**src/rtl/inst_fifo_arb.sv**
```systemverilog
// Round-robin write arbiter sharing one instruction FIFO between NREQ producers.
// Grants one producer at a time; releases on packet end or burst cap.
module inst_fifo_arb #(
    parameter int DWIDTH    = 16,
    parameter int NREQ      = 4,
    parameter int MAX_BURST = 4
) (
    input  logic                     clk,
    input  logic                     reset,
    input  logic [NREQ-1:0]          req_valid,
    input  logic [NREQ*DWIDTH-1:0]   req_data,
    input  logic [NREQ-1:0]          req_last,
    output logic [NREQ-1:0]          req_ready,
    input  logic                     fifo_full,
    output logic                     fifo_wr_en,
    output logic [DWIDTH-1:0]        fifo_din,
    output logic [NREQ-1:0]          grant,
    output logic                     busy
);

    localparam int LW = (NREQ > 1) ? $clog2(NREQ) : 1;
    localparam int BW = $clog2(MAX_BURST + 1);

    typedef enum logic {IDLE, GRANT} state_t;

    state_t            state_q, state_d;
    logic [NREQ-1:0]   grant_q, grant_d;
    logic [LW-1:0]     last_q, last_d;
    logic [BW-1:0]     beats_q, beats_d;
    logic [LW-1:0]     owner;
    logic [LW-1:0]     arb_ptr;
    logic [LW-1:0]     pick;
    logic              pick_ok;
    logic              beat;
    logic              rel;

    always_comb begin
        owner = '0;
        for (int i = 0; i < NREQ; i++) begin
            if (grant_q[i]) owner = LW'(i);
        end
    end

    // On release the old owner becomes the pointer, so it gets lowest priority.
    assign arb_ptr = (state_q == GRANT) ? owner : last_q;

    always_comb begin
        pick    = '0;
        pick_ok = 1'b0;
        for (int k = NREQ; k >= 1; k--) begin
            if (req_valid[(int'(arb_ptr) + k) % NREQ]) begin
                pick    = LW'((int'(arb_ptr) + k) % NREQ);
                pick_ok = 1'b1;
            end
        end
    end

    assign busy       = (state_q == GRANT);
    assign grant      = grant_q;
    assign req_ready  = (busy && !fifo_full) ? grant_q : '0;
    assign beat       = busy & req_valid[owner] & ~fifo_full;
    assign fifo_wr_en = beat;
    assign fifo_din   = beat ? req_data[int'(owner)*DWIDTH +: DWIDTH] : '0;
    assign rel        = beat & (req_last[owner] |
                                (beats_q + BW'(1) == BW'(MAX_BURST)));

    always_comb begin
        state_d = state_q;
        grant_d = grant_q;
        last_d  = last_q;
        beats_d = beats_q;
        unique case (state_q)
            IDLE: begin
                if (pick_ok) begin
                    state_d = GRANT;
                    grant_d = NREQ'(1) << pick;
                end
            end
            GRANT: begin
                if (rel) begin
                    last_d  = owner;
                    beats_d = '0;
                    if (pick_ok) begin
                        grant_d = NREQ'(1) << pick;
                    end else begin
                        state_d = IDLE;
                        grant_d = '0;
                    end
                end else if (beat) begin
                    beats_d = beats_q + BW'(1);
                end
            end
            default: begin
                state_d = IDLE;
                grant_d = '0;
            end
        endcase
    end

    always_ff @(posedge clk or negedge reset) begin
        if (!reset) begin
            state_q <= IDLE;
            grant_q <= '0;
            last_q  <= LW'(NREQ - 1);
            beats_q <= '0;
        end else begin
            state_q <= state_d;
            grant_q <= grant_d;
            last_q  <= last_d;
            beats_q <= beats_d;
        end
    end

endmodule
```
**config.mk**
```make
export PLATFORM = asap7
export DESIGN_NAME = inst_fifo_arb
export DESIGN_NICKNAME = d
export VERILOG_FILES = /design/src/rtl/inst_fifo_arb.sv
export SDC_FILE = /design/constraint.sdc
export NUM_CORES = 1
export LEC_CHECK = 0
export BUFFER_PORTS_ARGS = -buffer_cell BUFx2_ASAP7_75t_R
export CAP_MARGIN = 40
export CORE_MARGIN = 1.5
export CORE_UTILIZATION = 44
export CORNER = TC
export DETAILED_ROUTE_END_ITERATION = 16
export PLACE_DENSITY = 0.81
export SLEW_MARGIN = 10
export SYNTH_ARGS = -nofsm -noshare
export SYNTH_HDL_FRONTEND = slang
export SYNTH_SLANG_ARGS = --single-unit
```
**constraint.sdc**
```tcl
# times in ps, capacitances in fF
create_clock -name clk -period 480 [get_ports clk]
set_input_delay 144 -clock clk [delete_from_list [all_inputs] [get_ports clk]]
set_output_delay 144 -clock clk [all_outputs]
set_load 2 [all_outputs]
```
==> summary.md, run 1 <==
The most common cell in the synthesized netlist is AO21x1. The logs give 340.1 uW for the total power draw and 41 ps for the insertion delay of the later-clocked pin in the worst-skew pair. The worst setup path is launched from a primary input. For the worst setup path, the data required time is 336 ps. The total power per unit cell area is 12150 nW/um2. The logs give 0 for the final hold violation count and 162 for the number of instances in the synthesized netlist.

The final layout contains routed wiring with a total length of 632 um. Setup repair after global routing left no endpoint under its margin. After clock tree synthesis, the flow added hold-fix buffers numbering 0.

Clock-pin slew was measured on the worst setup and hold paths at 21 ps. The layout has 280 filler cells. The final route contains 2097 vias. The run gives 27.26 um2 as the placed cell area. The synthesized design spends more area on one cell type than any other, namely DFFASRHQNx1. Summed over its instances, the top area cell type makes up 19.61% of the synthesized netlist area. The total setup buffers inserted after CTS is 0. In this run the worst path has a maximum fanout of 7. The number of H-tree branching levels was 1. The run gives 2.679 ps as the setup clock skew after layout. Main flop type after synthesis: DFFASRHQNx1. For the number of sinks driven by the clock tree, the log shows 10. In the final layout, the share of cells above drive strength 1 is 64.53%.

In the detailed route, the total length drawn on M3 is 265 um. The number of detailed-route iterations in the first pass was 3. Final-stage net count: 341.

The path class of the tightest hold or removal check is reg -> reg. For this configuration, the core starts out at a cell density of 45.29%. For the number of global-route vias before repair, the log shows 1905. In this run the standard cell core region covers 42.69 um2. The number of library cell types mapped by synthesis is 29, and the final antenna-violating net count is 0. The number of synthesized register bits works out to 10. Entering global routing, the biggest net connects 21 pins. Using the TritonRoute via totals, the vias-per-cell ratio works out to 6.700.

In this run the tightest slew margin relative to its limit is 73.93%. The tools report the total number of yosys warnings as 1. TritonCTS built the clock tree. The fraction of the cycle the final worst path needs works out to 98.02%.

Clock tree synthesis selected as its root buffer the cell BUFx2. The share of the Yosys chip area taken by registers is 19.61%. The maximum root-to-sink buffer count is 2.

For this block, the initial DRC count from the detailed router was 54. The worst setup path is captured at an output port. In this design, the stage delay of the slowest critical-path cell is 45 ps. Compared with the post-synthesis result, the final layout area differs by 44.72%. Setup violations remaining at the end of the flow were counted as 0. The height of the chip was 9.628 um. The critical path class was in -> out.

Post-synthesis async set-or-reset flop share: 100.0%. The cell family contributing the most delay on the critical path is buffers and inverters. TritonCTS created 3 clock buffers. The mean routed wirelength per cell was 2.019 um.

The worst register-to-register path has a setup slack of 150 ps. Traced cell by cell, the critical path runs through BUFx2 -> AND2x2 -> AO21x1 -> AO222x2 -> BUFx6f -> NAND2x2 -> INVx2 -> BUFx2. For the accumulated negative setup slack, the log shows 0 ps. For this block, wires on M2 add up to 207 um. The maximum vdd ir drop came out at 2.399 mV. A synthesized cell averages 0.1193 um2.

In this run the horizontal extent of the chip is 9.628 um. Across every metal layer, demand over resource in global routing totals 7.863%. By count the netlist is led by AO21x1 (24), AND2x2 (22), AND3x1 (17), AO222x2 (17), BUFx2 (11).

After detailed routing, the M4 layer carries 95 um of wire. The tool flagged a number of max-cap violations equal to 0. The flow ran to the end, and the final reports show no timing, DRC or antenna violations. Max-slew violation total from the final report: 0. Detailed placement finished with a half-perimeter wire length of 519 um.

The count of input and output buffers came out at 100. The shortest clock period the worst path allows after layout is 470.5 ps. For the number of core rows, the log shows 24. The I/O pin total is 101. The run gives 0 as the count of unresolved DRC violations after routing.

After routing the design area is 27.98 um2. After clock tree synthesis, the repair step resized 0 gates. The transition time at the pin with the least slew margin came out at 83.41 ps.

The first global-routing pass estimated 915 um of wire. The cell area that synthesis handed to floorplanning was 19.33 um2. Yosys attributes the largest share of cell area to DFFASRHQNx1 (20%), AO222x2 (15%), AO21x1 (11%). The global placement routability congestion was 0.5460. The tools report the die area as 92.70 um2. Global routing finished with a remaining overflow of 0.

The run gives 2125 MHz as the peak clock frequency supported by timing. For the worst setup path, the data arrival time is 327 ps. Dominant cell type by count on the critical path: BUFx2.

The number of buffer and inverter instances along the worst setup path was 4. The count of inserted antenna diode cells came out at 0. The run gives 22.28 nW as the leakage power. The slowest stage of the critical path is the AO222x2 cell.
-- path summary, 6_finish.rpt --
check | to | from | depth (start not counted)
max in group asynchronous | last_q[1] | reset | 1
worst max register to register | grant[1] | grant[3] | 6
min in group asynchronous | beats_q[1] | reset | 1
worst max-delay path | fifo_wr_en | req_valid[0] | 8
worst min register to register | grant[0] | grant[0] | 1
worst min-delay path | grant[0] | grant[0] | 1
-- registers in the layout (all words and copies together), names as in the netlist --
name     count
last_q       2
grant        4
beats_q      3
busy         1
-- through the flow --
step           cells  util, %  worst slack [ps]  hold WS [ps]
5_1_grt          313    65.54            0.8100         66.73
3_3_place_gp     306    63.87             12.97         63.96
6_report         313    65.54             9.501         64.32
3_5_place_dp     306    63.87             11.18         65.50
2_1_floorplan    171        -             36.68         60.53
4_1_cts          310    64.79             5.777         64.56
-- placed cells by master (no fill, tap or decap), types with 2 or more instances in the layout --
| cell | n |
|---|---|
| BUFx2 | 103 |
| AO21x1 | 24 |
| AND2x2 | 22 |
| AO222x2 | 17 |
| AND3x1 | 17 |
| DFFASRHQNx1 | 10 |
| TIEHIx1 | 10 |
| OA21x2 | 8 |
| INVx1 | 7 |
| NAND2x1 | 6 |
| NOR2x1 | 5 |
| BUFx3 | 5 |
| OAI22x1 | 4 |
| INVx2 | 3 |
| OR2x2 | 3 |
| AO32x1 | 3 |
| NAND2x2 | 2 |
| AO22x1 | 2 |
| OAI21x1 | 2 |
| BUFx6f | 2 |
-- logic make-up after synthesis --
logic type	after synthesis	share of synthesized area, %
flip-flops	10	19.61
buffers and inverters	29	11.54
other	1	0.2262
AND/OR/NAND/NOR	58	27.60
AO/OA/AOI/OAI	64	41.03
-- per-layer routing --
layer | vias to the layer above | part of all wire, % | GRT usage (%)
M7 | - | 0 | 0
M6 | 0 | 0 | 0
M5 | 0 | 10 | 4.815
M4 | 59 | 15 | 3.153
M3 | 171 | 42 | 14.06
M2 | 1065 | 33 | 16.77
M1 | 802 | - | -
-- worst register-to-register path: stages (launching register included) --
cell and delay (ps):
DFFASRHQNx1 93, AND2x2 59, AO222x2 54, BUFx6f 23, AO32x1 54, NAND2x2 28
OAI22x1 14
-- final cells by class --
class,instances,area [um2],share of cell area [%]
tie cells,10,0.4374,1.563
well taps,48,1.400,5.003
clock buffers,4,0.3937,1.407
flip-flops and latches,10,3.791,13.55
repair buffers,107,8.019,28.66
inverters,12,0.6707,2.397
multi-input cells,122,13.27,47.42
-- power breakdown --
group	internal, mW	switching, mW	total, mW
Combinational	0.143	0.126	0.270
Clock	0.0133	0.00893	0.0222
Sequential	0.0347	0.0132	0.0478
Total	0.191	0.149	0.340
No activity file was read; power rests on OpenSTA's default activity.
==> inputs of run 2 (changes only) <==
- CORE_UTILIZATION: 44 -> 45
- CTS_BUF_LIST: unset -> BUFx8_ASAP7_75t_R
- PLACE_DENSITY: 0.81 -> 0.83
- clock period: 480 -> 500 ps (I/O delays scaled with it)
==> run 2 against run 1 <==
Setup slack improved by 0.93 ps. Die area decreased by 1.5%. Sequential power decreased by 9.0%. Total power decreased by 1.7%. Count of clock-buffer cells in the layout decreased by 1. Routed wire length unchanged. Clock power increased by 31%. Final cell count decreased by 0.96%. Critical path type unchanged. Largest power group unchanged.
==> summary.md, run 2 (synthesized netlist as in run 1, its figures left out) <==
The layout overhead on the synthesized area is 44.80%, and the worst endpoint data arrival time is 340 ps. The pre-antenna-repair detailed-routing pass consisted of 4 iterations. The cell with the biggest individual delay on the critical path was AO222x2. For the I/O pin total, the log shows 101. The longest clock path from root to sink contains 2 buffers. Data on the critical path is required at its endpoint by 350 ps. The height of the chip works out to 9.554 um.

Global routing used 8.206% of the available tracks. The critical path contains buffers and inverters numbering 3 combined. The leftover overflow at the end of global routing came out at 0.

The tools report the max-slew violation total from the final report as 0. Of all nets on the critical path, the largest fanout is 16. Counting every sink on the clock net gives 10.

Setup repair after global routing left no endpoint under its margin. The repair_antennas step left the layout with diodes totalling 0. The worst-case IR drop observed on VDD is 3.915 mV. The leakage power was 22.40 nW; the number of core rows was 23. The via count was 2125; the number of flip-flops in the largest register was 4. After detailed routing, the average wire length per cell comes to 2.039 um.

Walking the worst path, the cells encountered are BUFx2 -> AND2x2 -> AO21x1 -> AO222x2 -> BUFx6f -> AND3x1 -> BUFx2. STA classifies the critical path startpoint as a primary input. The number of global-route vias before repair was 2023.

Across all hold checks on the routed design, the worst slack comes to 65.84 ps. Cell at the root of the clock tree: BUFx8. At the end of the flow, the number of nets in the layout was 341.

For the remaining max-slew budget at the tightest pin, the log shows 74.19%. The first global-routing pass estimated 961 um of wire. For the count of unresolved DRC violations after routing, the log shows 0. The fraction of the cycle the final worst path needs was 97.91%. Wires add up to 632 um.

The x dimension of the die is 9.554 um. The tightest min-delay check is of the reg -> reg type. The run gives 47.65% as the starting utilization of the core area. For the M4 wire length, the log shows 78 um. In this run, the number of DRC markers left after iteration 0 of detailed routing was 47. The region available for standard cell placement spans 40.58 um2.

The highest metal layer with signal wires was M5. The critical path class is in -> out. For the total length of routed M3 wires, the log shows 291 um. The detailed-routing wirelength on M2 is 205 um.

For the pin with the worst max-slew slack, the measured transition is 82.58 ps. The fraction of layout instances using a drive strength above 1 came out at 64.39%. Dominant cell type by count on the critical path: BUFx2. The setup clock skew after layout came out at 1.404 ps.

The most common library cell in the layout ignoring fill and taps is BUFx2. Accumulated negative setup slack: 0 ps. Setup violations remaining at the end of the flow were counted as 0. For this run, the top clock speed supported by timing is 2043 MHz. After layout, the minimum clock period comes to 489.6 ps. The number of H-tree branching levels was 1. Once the clock tree was built, the resizer swapped 0 gates to a different size. The run finished with clean final reports. The final antenna-violating net count is 0. For the detailed-placement wirelength estimate, the log shows 506.4 um.

The maximum cell stage delay along the critical path works out to 53 ps. The tool flagged a number of max-cap violations equal to 0. The final hold violation count is 0, and the total setup buffers inserted after CTS is 0. Hold repair after CTS inserted 0 buffers.

Entering global routing, the biggest net connects 20 pins. TritonCTS built the clock tree. TritonCTS created 3 clock buffers. At the later pin of the worst-skew pair, clock insertion delay measures 42 ps.

The run gives 91.28 um2 as the die area. The top cell types in the final layout, fill and taps aside, are BUFx2 (100), AO21x1 (24), AND2x2 (22). Clock-pin slew was measured on the worst setup and hold paths at 11 ps. In this run the tool buffered the top-level ports with 100 buffer cells. The mean number of vias per cell was 6.855.

The worst setup path is captured at an output port. The cell family contributing the most delay on the critical path is compound AO/OA/AOI/OAI gates. The congestion estimate from routability-driven global placement came to 0.5163. The total power per unit cell area is 11950 nW/um2.
run 2: cell types whose count changed in the layout (fill, tap and decap cells not counted):
cell,before,now
BUFx2,103,100
BUFx6f,2,1
BUFx3,5,6
BUFx8,1,3
run 2: layer usage:
layer  vias to the layer above  global-route usage [%]
M1                         801                       -
M2                        1084                   15.75
M3                         182                   16.54
M4                          58                   3.011
M5                           0                   4.823
M6                           0                       0
M7                           -                       0
run 2: where the power goes:
part / switching, mW / total, mW / internal (mW)
registers: 0.0101 / 0.0435 / 0.0335
clock network: 0.00872 / 0.0290 / 0.0203
logic: 0.125 / 0.262 / 0.137
run 2: final cells by class:
class / instances / area, um2
clock buffers: 3 / 0.5249
well taps: 46 / 1.341
flip-flops and latches: 10 / 3.791
fillers: 265 / 12.58
tie cells: 10 / 0.4374
inverters: 12 / 0.6707
repair buffers: 107 / 7.961
multi-input cells: 122 / 13.27
run 2: final timing paths:
path	slack, ps	endpoint	from	cells past startpoint
worst min-delay path	66	grant[0]	grant[0]	1
worst max register to register	171	grant[0]	grant[1]	7
worst min register to register	66	grant[0]	grant[0]	1
worst max-delay path	10	fifo_din[5]	req_valid[0]	7
max in group asynchronous	360	last_q[1]	reset	1
min in group asynchronous	110	beats_q[2]	reset	1
run 2: per-stage QoR:
| stage | area (um2) | setup WS (ps) | total power [mW] | utilization, % | std cells |
|---|---|---|---|---|---|
| after CTS | 27.76 | 1.534 | 0.3271 | 68.42 | 308 |
| after detailed placement | 27.24 | 1.564 | 0.2979 | 67.12 | 305 |
| after global routing | 27.99 | 5.540 | 0.3475 | 68.99 | 310 |
| after floorplan | 19.73 | 44.68 | 0.2623 | - | 171 |
| final | 27.99 | 10.43 | 0.3344 | 68.99 | 310 |
| after global placement | 27.24 | 2.678 | 0.2955 | 67.12 | 305 |
==> inputs of run 3 (changes only) <==
--- a/config.mk
+++ b/config.mk
@@ -6,12 +6,12 @@
 export NUM_CORES = 1
 export LEC_CHECK = 0
-export BUFFER_PORTS_ARGS = -buffer_cell BUFx2_ASAP7_75t_R
 export CAP_MARGIN = 40
 export CORE_MARGIN = 1.5
-export CORE_UTILIZATION = 45
+export CORE_UTILIZATION = 60
 export CORNER = TC
 export CTS_BUF_LIST = BUFx8_ASAP7_75t_R
 export DETAILED_ROUTE_END_ITERATION = 16
-export PLACE_DENSITY = 0.83
+export DONT_BUFFER_PORTS = 1
+export PLACE_DENSITY = 0.77
 export SLEW_MARGIN = 10
 export SYNTH_ARGS = -nofsm -noshare
==> constraint.sdc (replaced) <==
# times in ps, capacitances in fF
create_clock -name clk -period 500 [get_ports clk]
set_input_delay 150 -clock clk [delete_from_list [all_inputs] [get_ports clk]]
set_output_delay 150 -clock clk [all_outputs]
set_load 10 [all_outputs]
==> run 3 against run 2 <==
Sequential cell count is the same. Final cell count decreased by 29%. Sequential power hardly changed. Design area decreased by 18%. Combinational power grew 22%. Setup slack gained 0.94 ps. Clock skew down 0.57 ps. Register-to-register slack got worse by 24 ps. Core utilization is 6.4 points higher. First-iteration DRC count shrank 13%. Highest routed layer unchanged.
==> summary.md, run 3 (synthesized netlist as in run 1, its figures left out) <==
Entering global routing, the biggest net connects 22 pins. The number of cells on the worst reg-to-reg path is 6. The tools report the count of final setup violators as 0. Worst min-delay path category: reg -> reg.

Cells with a size suffix above 1 make up 47.49% of the layout. In the layout the commonest cells are AO21x1 (24), AND2x2 (22), AO222x2 (17), AND3x1 (17), BUFx6f (17). The number of buffers added to fix hold violations after cts came out at 0. The worst setup path is launched from a register. The max-slew violation total from the final report is 0. At the worst endpoint, the arrival time is 339 ps. Summed over all cells, the static leakage comes to 20.01 nW. The number of flip-flops in the largest register works out to 4.

The startpoint identified for the worst register-to-register timing path is grant[3]. After layout, the worst path uses 97.73% of the clock period. Detailed routing inserted a total of 1738 vias.

Using the TritonRoute via totals, the vias-per-cell ratio works out to 7.936. TritonCTS built the clock tree. Leaving out fill and tap cells, the most frequent cell in the layout is AO21x1.

The shortest clock period the worst path allows after layout was 488.6 ps; the wire length of the first global-routing pass was 853 um. The run gives 1681 as the number of global-route vias before repair. The x dimension of the die was 8.676 um. The mean routed wirelength per cell came out at 2.562 um. The tools report the number of detailed-route iterations in the first pass as 2. The count of input and output buffers works out to 0.

The setup clock skew after layout was 0.8320 ps; the clock edge transition at the registers on the reported setup and hold paths was 11 ps. Counting buffers and inverters, the worst setup path is 4 cells deep. Clock tree synthesis inserted a total of 3 buffers. Across the run, the number of max-cap violations was 0. Final cell count without fillers: 219. Setup repair after global routing left no endpoint under its margin. The global placement routability congestion came out at 0.5161. Based on the critical path, the design can be clocked at up to 2047 MHz.

The accumulated negative setup slack came out at 0 ps. Power spread over the standard cell area amounts to 17470 nW/um2. For the pin with the worst max-slew slack, the measured transition is 97.78 ps. The initialized floorplan defines 20 standard-cell rows. In this run, the number of DRC markers left after iteration 0 of detailed routing was 41.

The run finished with clean final reports. At the later pin of the worst-skew pair, clock insertion delay measures 42 ps. The maximum root-to-sink buffer count is 2, and the overall routed net length is 561 um. The clock drives 10 sinks. The number of H-tree branching levels came out at 1.

Once detailed placement completed, the half-perimeter wirelength came to 464.4 um. The family with the most delay on the worst path is flip-flops. With fillers left out, the area of the finished cells amounts to 22.86 um2.

By startpoint and endpoint, the worst setup path is classified as reg -> out. Number of buffer and inverter instances along the worst setup path: 1. Across all hold checks on the routed design, the worst slack comes to 62.65 ps. The final antenna-violating net count was 0; the height of the chip was 8.676 um. Once placement completed, the tool counted placed cells totaling 213. The floorplan step defined a die boundary enclosing 75.27 um2. In the global route stage, overall resource usage came out at 8.542%. The cell at the root of the clock tree is BUFx8.

The cell with the biggest individual delay on the critical path is DFFASRHQNx1. The category of the worst setup path capture point was an output port. On the worst path, the slowest cell contributes a delay of 89 ps. I/O pin total: 101. The starting utilization of the core area is 63.75%. The remaining max-slew budget at the tightest pin came out at 69.44%. Compared with the post-synthesis result, the final layout area differs by 18.25%. The most critical setup path has its startpoint at grant[3]. Leftover overflow at the end of global routing: 0. The most critical setup path has its endpoint at fifo_wr_en. The tools report the data required time at the worst endpoint as 350 ps. The run gives 147 ps as the slack of the worst reg-to-reg path.

Along the worst path, the maximum fanout reaches 19. The total area inside the core boundary comes to 30.33 um2. The worst register-to-register path ends at beats_q[0]. The signal on the critical path passes through AND2x2 -> AO222x2 -> NAND2x2 -> INVx2. The worst-case IR drop observed on VDD is 8.604 mV.

The run gives 0 as the count of unresolved DRC violations after routing. In this run the cell area measured after placement is 21.93 um2. The tools report the final hold violation count as 0. The run gives 0 as the count of inserted antenna diode cells. The final layout contains 255 nets.
## run 3: cell count changes in the layout (fill, tap and decap cells not counted)
cell    delta
BUFx3      -2
BUFx6f    +16
BUFx2    -100
BUFx8      +1
## run 3: how the worst min path moves through the flow
| stage | from | to | slack, ps | depth (start not counted) |
|---|---|---|---|---|
| after detailed placement | grant[0] | grant[0] | 63 | 1 |
| after global placement | grant[0] | grant[0] | 63 | 1 |
| after floorplan | grant[0] | grant[0] | 61 | 1 |
| after CTS | grant[0] | grant[0] | 63 | 1 |
| after global routing | grant[0] | grant[0] | 65 | 1 |
| final | grant[0] | grant[0] | 63 | 1 |
## run 3: metrics by stage
step / utilization (%) / setup slack [ps] / power, mW
after floorplan: - / 18.42 / 0.3249
after global placement: 72.31 / 32.13 / 0.3543
after detailed placement: 72.31 / 29.35 / 0.3585
after CTS: 74.62 / 8.343 / 0.3945
after global routing: 75.38 / 5.320 / 0.4101
final: 75.38 / 11.37 / 0.3993
## run 3: what timing repair did
item                                    4_1_cts  5_1_grt
setup buffers                                 0        2
gates resized for setup                       0        0
hold endpoints to repair                      0        0
endpoints found under the setup margin        0       10
## run 3: area by class of cell
type                            instances  area [um2]
Clock buffer                            4      0.6998
Fill cell                             166       7.465
Inverter                               12      0.6707
Multi-Input combinational cell        122       13.27
Sequential cell                        10       3.791
Tap cell                               40       1.166
Tie cell                               10      0.4374
Timing Repair Buffer                   21       2.829
## run 3: worst reg2reg max path, stage by stage, from the launching register on
cell and delay (ps):
DFFASRHQNx1 89, INVx2 56, AO222x2 80, NAND2x2 27, INVx2 34, AND3x1 34
AO21x1 16
## run 3: layer usage
| metal | wire [um] | track usage (%) | share of wire (%) | vias to the layer above |
|---|---|---|---|---|
| M7 | 0 | 0 | 0 | - |
| M2 | 173 | 16.40 | 31 | 879 |
| M6 | 0 | 0 | 0 | 0 |
| M5 | 52 | 4.978 | 9.3 | 0 |
| M4 | 79 | 4.688 | 14 | 57 |
| M1 | - | - | - | 630 |
| M3 | 256 | 16.10 | 46 | 172 |
## run 3: where the power goes
| part | total [mW] | internal, mW | switching (mW) |
|---|---|---|---|
| logic | 0.320 | 0.136 | 0.183 |
| clock network | 0.0362 | 0.0269 | 0.00923 |
| registers | 0.0434 | 0.0335 | 0.00996 |
| total | 0.399 | 0.197 | 0.203 |
